`config.mk`:
```
export PLATFORM = asap7
export DESIGN_NAME = pll_rst_seq
export DESIGN_NICKNAME = d
export VERILOG_FILES = /design/src/rtl/clk_rst_pkg.sv /design/src/rtl/sync_bit.sv /design/src/rtl/pll_rst_seq.sv
export SDC_FILE = /design/constraint.sdc
export NUM_CORES = 1
export LEC_CHECK = 0
export ABC_AREA = 1
export ABC_CLOCK_PERIOD_IN_PS = 370
export BUFFER_PORTS_ARGS = -buffer_cell BUFx2_ASAP7_75t_R
export CAP_MARGIN = 20
export CORE_UTILIZATION = 55
export CORNER = TC
export CTS_CLUSTER_DIAMETER = 8
export DETAILED_ROUTE_END_ITERATION = 10
export PLACE_DENSITY = 0.79
export REMOVE_ABC_BUFFERS = 1
export SYNTH_ARGS = -nofsm -noshare
export SYNTH_HDL_FRONTEND = slang
export SYNTH_HIERARCHICAL = 1
export SYNTH_MINIMUM_KEEP_SIZE = 0
export SYNTH_SLANG_ARGS = --single-unit
```
`constraint.sdc`:
```
# times in ps, capacitances in fF
create_clock -name clk -period 370 [get_ports clk]
set_input_delay 74 -clock clk [delete_from_list [all_inputs] [get_ports clk]]
set_output_delay 74 -clock clk [all_outputs]
set_load 10 [all_outputs]
```
`src/rtl/clk_rst_pkg.sv`:
```
// clk_rst_pkg: shared definitions for the PLL reset sequencer and its
// downstream reset consumers.
//   - seq_state_e : 2-bit sequencer state encoding
//   - DEF_*       : default sequencing parameters (50 MHz reference)
//   - max3        : helper used to size the shared sequencing counter
package clk_rst_pkg;

    typedef enum logic [1:0] {
        ST_PLL_RST   = 2'd0,
        ST_WAIT_LOCK = 2'd1,
        ST_STABLE    = 2'd2,
        ST_RUN       = 2'd3
    } seq_state_e;

    localparam int DEF_PLL_RST_CYC     = 5;      // 100 ns at 50 MHz
    localparam int DEF_LOCK_STABLE_CYC = 1024;
    localparam int DEF_RELOCK_TIMEOUT  = 65536;

    function automatic int max3(input int a, input int b, input int c);
        int m;
        m = (a > b) ? a : b;
        return (m > c) ? m : c;
    endfunction

endpackage

```
`src/rtl/sync_bit.sv`:
```
// sync_bit: multi-flop synchronizer for a single level signal.
//   clk   : destination clock
//   rst_n : asynchronous active-low reset, clears every stage to 0
//   d     : asynchronous input level
//   q     : synchronized level, STAGES edges behind d
// STAGES must be at least 2.
module sync_bit #(
    parameter int STAGES = 2
) (
    input  logic clk,
    input  logic rst_n,
    input  logic d,
    output logic q
);

    logic [STAGES-1:0] sync_pipe;

    always_ff @(posedge clk or negedge rst_n) begin
        if (!rst_n) sync_pipe <= '0;
        else        sync_pipe <= {sync_pipe[STAGES-2:0], d};
    end

    assign q = sync_pipe[STAGES-1];

endmodule

```
`src/rtl/pll_rst_seq.sv`:
```
// pll_rst_seq: reset sequencer in front of the board PLL.
// Pulses the PLL reset, qualifies the lock indication for LOCK_STABLE_CYC
// cycles, then releases the system reset. Re-runs the sequence on lock loss,
// lock timeout or a software request.
//   clk        : board reference clock (also the PLL refclk)
//   rst_n      : asynchronous active-low reset for the whole block
//   pll_locked : PLL lock indication, asynchronous to clk
//   sw_rst     : single-cycle restart request, synchronous to clk
//   pll_rst    : active-high PLL reset (registered)
//   sys_rst_n  : active-low system reset for downstream domains (registered)
//   seq_state  : current sequencer state
//   lock_err   : sticky lock-timeout flag, cleared only by rst_n
//   relock_cnt : saturating count of lock losses seen in RUN
module pll_rst_seq
    import clk_rst_pkg::*;
#(
    parameter int PLL_RST_CYC     = DEF_PLL_RST_CYC,
    parameter int LOCK_STABLE_CYC = DEF_LOCK_STABLE_CYC,
    parameter int RELOCK_TIMEOUT  = DEF_RELOCK_TIMEOUT
) (
    input  logic       clk,
    input  logic       rst_n,
    input  logic       pll_locked,
    input  logic       sw_rst,
    output logic       pll_rst,
    output logic       sys_rst_n,
    output logic [1:0] seq_state,
    output logic       lock_err,
    output logic [7:0] relock_cnt
);

    localparam int CNT_MAX = max3(PLL_RST_CYC, LOCK_STABLE_CYC, RELOCK_TIMEOUT);
    localparam int CNT_W   = (CNT_MAX > 1) ? $clog2(CNT_MAX) : 1;

    localparam logic [CNT_W-1:0] RST_LAST    = CNT_W'(PLL_RST_CYC - 1);
    localparam logic [CNT_W-1:0] STABLE_LAST = CNT_W'(LOCK_STABLE_CYC - 1);
    localparam logic [CNT_W-1:0] TMO_LAST    = CNT_W'(RELOCK_TIMEOUT - 1);

    seq_state_e       state, state_nxt;
    logic [CNT_W-1:0] cnt, cnt_nxt;
    logic             lock_s;
    logic             timeout_hit;
    logic             lock_loss;
    logic             pll_rst_nxt, sys_rst_n_nxt;

    // Only consumer of pll_locked.
    sync_bit #(.STAGES(2)) u_lock_sync (
        .clk   (clk),
        .rst_n (rst_n),
        .d     (pll_locked),
        .q     (lock_s)
    );

    // State register and shared counter
    always_ff @(posedge clk or negedge rst_n) begin
        if (!rst_n) begin
            state <= ST_PLL_RST;
            cnt   <= '0;
        end else begin
            state <= state_nxt;
            cnt   <= cnt_nxt;
        end
    end

    // Next-state logic; sw_rst overrides everything at the end.
    always_comb begin
        state_nxt   = state;
        cnt_nxt     = cnt + CNT_W'(1);
        timeout_hit = 1'b0;
        case (state)
            ST_PLL_RST: begin
                if (cnt == RST_LAST) begin
                    state_nxt = ST_WAIT_LOCK;
                    cnt_nxt   = '0;
                end
            end
            ST_WAIT_LOCK: begin
                // Lock arriving on the timeout cycle wins over the re-pulse.
                if (lock_s) begin
                    state_nxt = ST_STABLE;
                    cnt_nxt   = '0;
                end else if (cnt == TMO_LAST) begin
                    timeout_hit = 1'b1;
                    state_nxt   = ST_PLL_RST;
                    cnt_nxt     = '0;
                end
            end
            ST_STABLE: begin
                if (!lock_s) begin
                    state_nxt = ST_WAIT_LOCK;
                    cnt_nxt   = '0;
                end else if (cnt == STABLE_LAST) begin
                    state_nxt = ST_RUN;
                    cnt_nxt   = '0;
                end
            end
            ST_RUN: begin
                cnt_nxt = '0;   // counter idle in RUN
                if (!lock_s) state_nxt = ST_PLL_RST;
            end
            default: begin
                state_nxt = ST_PLL_RST;
                cnt_nxt   = '0;
            end
        endcase
        if (sw_rst) begin
            state_nxt   = ST_PLL_RST;
            cnt_nxt     = '0;
            timeout_hit = 1'b0;
        end
    end

    // A lock loss in RUN is counted even when sw_rst arrives on the same edge.
    assign lock_loss = (state == ST_RUN) && !lock_s;

    // Output decode from the next state so the outputs move with the state.
    always_comb begin
        pll_rst_nxt   = (state_nxt == ST_PLL_RST);
        sys_rst_n_nxt = (state_nxt == ST_RUN);
    end

    always_ff @(posedge clk or negedge rst_n) begin
        if (!rst_n) begin
            pll_rst   <= 1'b1;
            sys_rst_n <= 1'b0;
        end else begin
            pll_rst   <= pll_rst_nxt;
            sys_rst_n <= sys_rst_n_nxt;
        end
    end

    // Status registers
    always_ff @(posedge clk or negedge rst_n) begin
        if (!rst_n) begin
            lock_err   <= 1'b0;
            relock_cnt <= '0;
        end else begin
            if (timeout_hit) lock_err <= 1'b1;
            if (lock_loss && (relock_cnt != 8'hFF)) relock_cnt <= relock_cnt + 8'd1;
        end
    end

    assign seq_state = state;

endmodule

```
==> results of run 1 <==
## registers in the layout (all words and copies together) (netlist names)
name	flops
u_lock_sync/sync_pipe	2
seq_state	2
relock_cnt	8
pll_rst	1
cnt	16
sys_rst_n	1
lock_err	1
## cells by family after synthesis
kind of cell / after synthesis / share of synthesized area
compound gates: 24 / 0.102
flops: 31 / 0.453
xor+xnor: 15 / 0.0928
simple gates: 77 / 0.288
other cells: 2 / 0.00337
buf+inv: 32 / 0.0607
## placed cells by master (no fill, tap or decap), types with 5 or more instances in the layout
master | Yosys | routed
NOR2x1 | 20 | 20
AO21x1 | 7 | 7
DFFASRHQNx1 | 31 | 31
INVx1 | 28 | 28
AOI21x1 | 5 | 5
BUFx2 | 0 | 21
NAND2x1 | 20 | 20
XOR2x2 | 11 | 11
AND2x2 | 22 | 22
OA21x2 | 5 | 5
OAI21x1 | 5 | 5
TIEHIx1 | 2 | 31
## critical path, cell delays in order (launching register included)
cell and delay [ps]:
DFFASRHQNx1 80, NOR2x2 26, NAND2x2 27, NOR2x2 28, NAND3x2 25, OAI21x1 22, AOI21x1 55, AND2x2 37
## per-stage QoR
step | worst slack (ps) | power [W] | area [sq um] | hold WS [ps] | utilization
6_report | 49.7 | 0.000164 | 30.5 | 20.0 | 0.664
3_5_place_dp | 52.0 | 0.0000980 | 29.7 | 52.0 | 0.646
3_3_place_gp | 59.3 | 0.0000978 | 29.7 | 52.1 | 0.646
2_1_floorplan | 55.7 | 0.0000920 | 27.0 | 47.3 | -
4_1_cts | 49.0 | 0.000165 | 30.5 | 18.0 | 0.664
5_1_grt | 36.1 | 0.000170 | 30.5 | 14.6 | 0.664
## power by group through the flow
| stage | clock [W] | combinational, W | sequential, W |
|---|---|---|---|
| after detailed placement | 0 | 0.0000286 | 0.0000694 |
| final | 0.0000681 | 0.0000287 | 0.0000673 |
| after floorplan | 0 | 0.0000231 | 0.0000690 |
| after CTS | 0.0000691 | 0.0000287 | 0.0000673 |
| after global placement | 0 | 0.0000285 | 0.0000693 |
| after global routing | 0.0000725 | 0.0000301 | 0.0000674 |
## worst paths after layout
| kind | startpoint | endpoint | slack (ps) | cells after the start |
|---|---|---|---|---|
| max | cnt[0] | cnt[6] | 50 | 7 |
| min | pll_locked | u_lock_sync/sync_pipe[0] | 20 | 1 |
| max reg2reg | cnt[0] | cnt[6] | 50 | 7 |
| min reg2reg | u_lock_sync/sync_pipe[0] | u_lock_sync/sync_pipe[1] | 50 | 1 |
| max in group asynchronous | rst_n | pll_rst | 267 | 1 |
| min in group asynchronous | rst_n | cnt[5] | 41 | 1 |
## area by class of cell
class,instances,area (sq um),share of cell area
multi-input cells,116,12.5,0.410
flip-flops and latches,31,11.8,0.385
well taps,50,1.46,0.0478
inverters,31,1.43,0.0469
tie cells,31,1.36,0.0445
repair buffers,16,1.17,0.0383
clock buffers,7,0.744,0.0244
clock inverters,1,0.0729,0.00239
## routing by layer
| layer | up-vias | global-route usage | part of all wire |
|---|---|---|---|
| M1 | 618 | - | - |
| M2 | 843 | 0.133 | 0.40 |
| M3 | 46 | 0.116 | 0.50 |
| M4 | 14 | 0.0222 | 0.046 |
| M5 | 0 | 0.0305 | 0.046 |
| M6 | 0 | 0 | 0 |
| M7 | - | 0 | 0 |
==> impl_metrics.toml, run 1 <==
[yosys]
yosys-top-cells-area = "DFFASRHQNx1 (45%), AND2x2 (7.4%), XOR2x2 (6.8%), NAND2x1 (6.7%), NOR2x1 (6.7%)"
yosys-top-cells-count = "DFFASRHQNx1 (31), INVx1 (28), AND2x2 (22), NAND2x1 (20), NOR2x1 (20)"
synth_flop_cell = "DFFASRHQNx1"
avgSynthCellArea_sq_um = 0.143
async_reset_ff_frac = 1.00
synth_area_sq_um = 25.9
yosysWarnings = 33
yosysSeqAreaShare = 0.453
synth_cell_type_count = 24
synthCells = 181
ys_ff_latch = 31
synth_top_area_frac = 0.453
synth.most_common_cell = "DFFASRHQNx1"
synth_top_cell_by_area = "DFFASRHQNx1"

[routing]
wl_m4_um = 16
drt-m2-wl_um = 140
dr_wl_m3_um = 172
dr.pass1.iters = 2
post-route-drc-count = 0
ant_nets = 0
drtIter0Drc = 11
viasPerCell = 5.37
post_drt_wl_per_cell_um = 1.22
finalWirelength_um = 346
vias = 1521

[placement]
portBuffers = 16
gp_congestion = 0.511
dp_hpwl_um = 273
placedCellCount = 275

[timing]
hold_violations = 0
setup-violations-final = 0
tns_ps = 0
min_period_ps = 320
clock-skew-final_ps = 4.28
slew_viol_final = 0
fin_crit_sh = 0.866
slew_headroom = 0.593
tightest_slew_ps = 130
rsz0062_at_grt = "no"
fmax_mhz = 3120

[power]
powerDensity_nw_per_um2 = 5380
peakVddDrop_mv = 1.40
combPwrFrac = 0.175
internal-power_w = 0.000108
p_sw_frac = 0.342
p_leak_nw = 21.7
seq_power_share = 0.410
clkPwrFrac = 0.415
p_sw_w = 0.0000561

[clock_tree]
clk_pin_slew_ps = 30
insertion_delay_ps = 50
cts_buffers = 5
postCtsResizedCells = 0
cts_tree = "done"
ctsHoldBuffers = 0
numClockSinks = 31
clockBufferDepth = 2
cts_htree_levels = 2
clock-root-buffer = "BUFx2"
postCtsSetupRepairBufs = 0

[worst_setup_path]
crit_type = "register to register"
critical_path_peak_fanout = 15
start_kind = "register"
cp.arrival_ps = 353
cp_data_required_time_ps = 403
end_kind = "register"

[global_route]
overflow = 0
grtUsageTotal = 0.0611
first_global_vias = 1448
grt_pass1_wl_um = 603
grt_max_degree = 32

[floorplan]
die_height_um = 8.87
initial_utilization = 0.564
io-pin-count = 17
core-area_sq_um = 45.9
die_w_um = 8.87
dieArea_sq_um = 78.6
core.rowCount = 25

[cells_and_area]
final_layout_size_suffix_gt1_frac = 0.322
fillCellCount = 247
finalNetCount = 236
area_delta_synth_final_pct = 17.6
antennaDiodeCount = 0
finalNonFillerCells = 283

[run]
cap_violations = 0

[status]
status = "completed"

[hold_path]
hp-class = "input port to register"
No activity file was read; power rests on OpenSTA's default activity.
==> run 2, diff against run 1 <==
Settings changed: CTS_CLUSTER_DIAMETER 8 to 5, RECOVER_POWER from default to 50.
==> impl_metrics.toml, run 2 (same netlist as run 1, synthesis figures left out) <==
[worst_setup_path]
setup.worst_path.start = "cnt[0]"
cp.arrival_ps = 353
reg2reg_depth = 7
crit_type = "register to register"
r2r-start = "cnt[0]"
start_kind = "register"
end_kind = "register"
cp_data_required_time_ps = 403
critical_path_peak_fanout = 15

[floorplan]
die_height_um = 8.87
dieArea_sq_um = 78.6
initial_utilization = 0.564
core.rowCount = 25
die_w_um = 8.87
io-pin-count = 17
core-area_sq_um = 45.9

[power]
p_sw_w = 0.0000560
p_sw_frac = 0.342
p_leak_nw = 21.7
powerDensity_nw_per_um2 = 5380
clkPwrFrac = 0.415
internal-power_w = 0.000108
combPwrFrac = 0.175
peakVddDrop_mv = 1.39
totalPowerFinal_w = 0.000164
seq_power_share = 0.410

[timing]
min_period_ps = 320
clock-skew-final_ps = 4.28
rsz0062_at_grt = "no"
slew_headroom = 0.593
tns_ps = 0
fmax_mhz = 3120
hold_violations = 0
fin_crit_sh = 0.866
setup-violations-final = 0
slew_viol_final = 0
tightest_slew_ps = 130

[status]
status = "completed"

[placement]
dp_hpwl_um = 273
portBuffers = 16
gp_congestion = 0.511
dpl_cell_area_sq_um = 29.7

[cells_and_area]
area_delta_synth_final_pct = 17.5
regMostFlops = "cnt"
fin_area_sq_um = 30.5
largestRegisters = "cnt (16), relock_cnt (8)"
antennaDiodeCount = 0
multi_input_area_sq_um = 12.5
finalNetCount = 236
final_layout_size_suffix_gt1_frac = 0.318
fillCellCount = 247
largest_reg_flops = 16
final_cell_mix = "DFFASRHQNx1 (31), TIEHIx1 (31), INVx1 (29)"
regArea_sq_um = 11.8

[clock_tree]
cts_htree_levels = 2
numClockSinks = 31
cts_buffers = 5
clock-root-buffer = "BUFx2"
postCtsResizedCells = 0
clockBufferDepth = 2
cts_tree = "done"
ctsHoldBuffers = 0
clk_pin_slew_ps = 30
postCtsSetupRepairBufs = 0
insertion_delay_ps = 50

[global_route]
first_global_vias = 1448
overflow = 0
grt_pass1_wl_um = 603
grt_max_degree = 32
grtUsageTotal = 0.0611

[routing]
post-route-drc-count = 0
drtIter0Drc = 11
post_drt_wl_per_cell_um = 1.22
dr.pass1.iters = 2
ant_nets = 0
viasPerCell = 5.37
vias = 1521
finalWirelength_um = 346

[hold_path]
min_delay_path_depth = 1
hp-class = "input port to register"
hold_start = "pll_locked"

[run]
cap_violations = 0
[run 2: changes by cell type in the layout (fill, tap and decap cells not counted)]
cell / before / now
INVx1: 28 / 29
INVx3: 3 / 2
[run 2: path summary, 6_finish.rpt]
kind | slack (ps) | endpoint
max | 50 | cnt[6]
min | 20 | u_lock_sync/sync_pipe[0]
max reg2reg | 50 | cnt[6]
min reg2reg | 50 | u_lock_sync/sync_pipe[1]
max in group asynchronous | 267 | pll_rst
min in group asynchronous | 41 | cnt[5]
[run 2: per-layer routing]
| metal | track usage | share of wire | wire length (um) | vias up |
|---|---|---|---|---|
| M7 | 0 | 0 | 0 | - |
| M6 | 0 | 0 | 0 | 0 |
| M5 | 0.0305 | 0.046 | 16 | 0 |
| M4 | 0.0222 | 0.046 | 16 | 14 |
| M3 | 0.116 | 0.50 | 172 | 46 |
| M2 | 0.133 | 0.40 | 140 | 843 |
| M1 | - | - | - | 618 |
[run 2: final cells by class]
cell class / count / share of cell area
multi-input cells: 116 / 0.411
flip-flops and latches: 31 / 0.386
well taps: 50 / 0.0479
inverters: 31 / 0.0460
tie cells: 31 / 0.0445
repair buffers: 16 / 0.0383
clock buffers: 7 / 0.0244
clock inverters: 1 / 0.00239
[run 2: critical path: stages, from the launching register on]
cell and delay (ps):
DFFASRHQNx1 80, NOR2x2 26, NAND2x2 27, NOR2x2 28, NAND3x2 25, OAI21x1 22, AOI21x1 55, AND2x2 37
[run 2: power groups by stage]
| stage | registers (W) | clock network [W] | logic, W |
|---|---|---|---|
| after floorplan | 0.0000690 | 0 | 0.0000231 |
| after detailed placement | 0.0000694 | 0 | 0.0000286 |
| after CTS | 0.0000673 | 0.0000691 | 0.0000287 |
| after global routing | 0.0000674 | 0.0000725 | 0.0000301 |
| after global placement | 0.0000693 | 0 | 0.0000285 |
| final | 0.0000672 | 0.0000681 | 0.0000287 |
[run 2: through the flow]
step | std cells | utilization | hold WS [ps] | setup WS, ps
floorplan | 209 | - | 47.3 | 55.7
global placement | 275 | 0.646 | 52.1 | 59.3
detailed placement | 275 | 0.646 | 52.0 | 52.0
CTS | 283 | 0.664 | 18.0 | 49.0
global route | 283 | 0.663 | 14.6 | 36.1
finish | 283 | 0.663 | 20.0 | 49.7
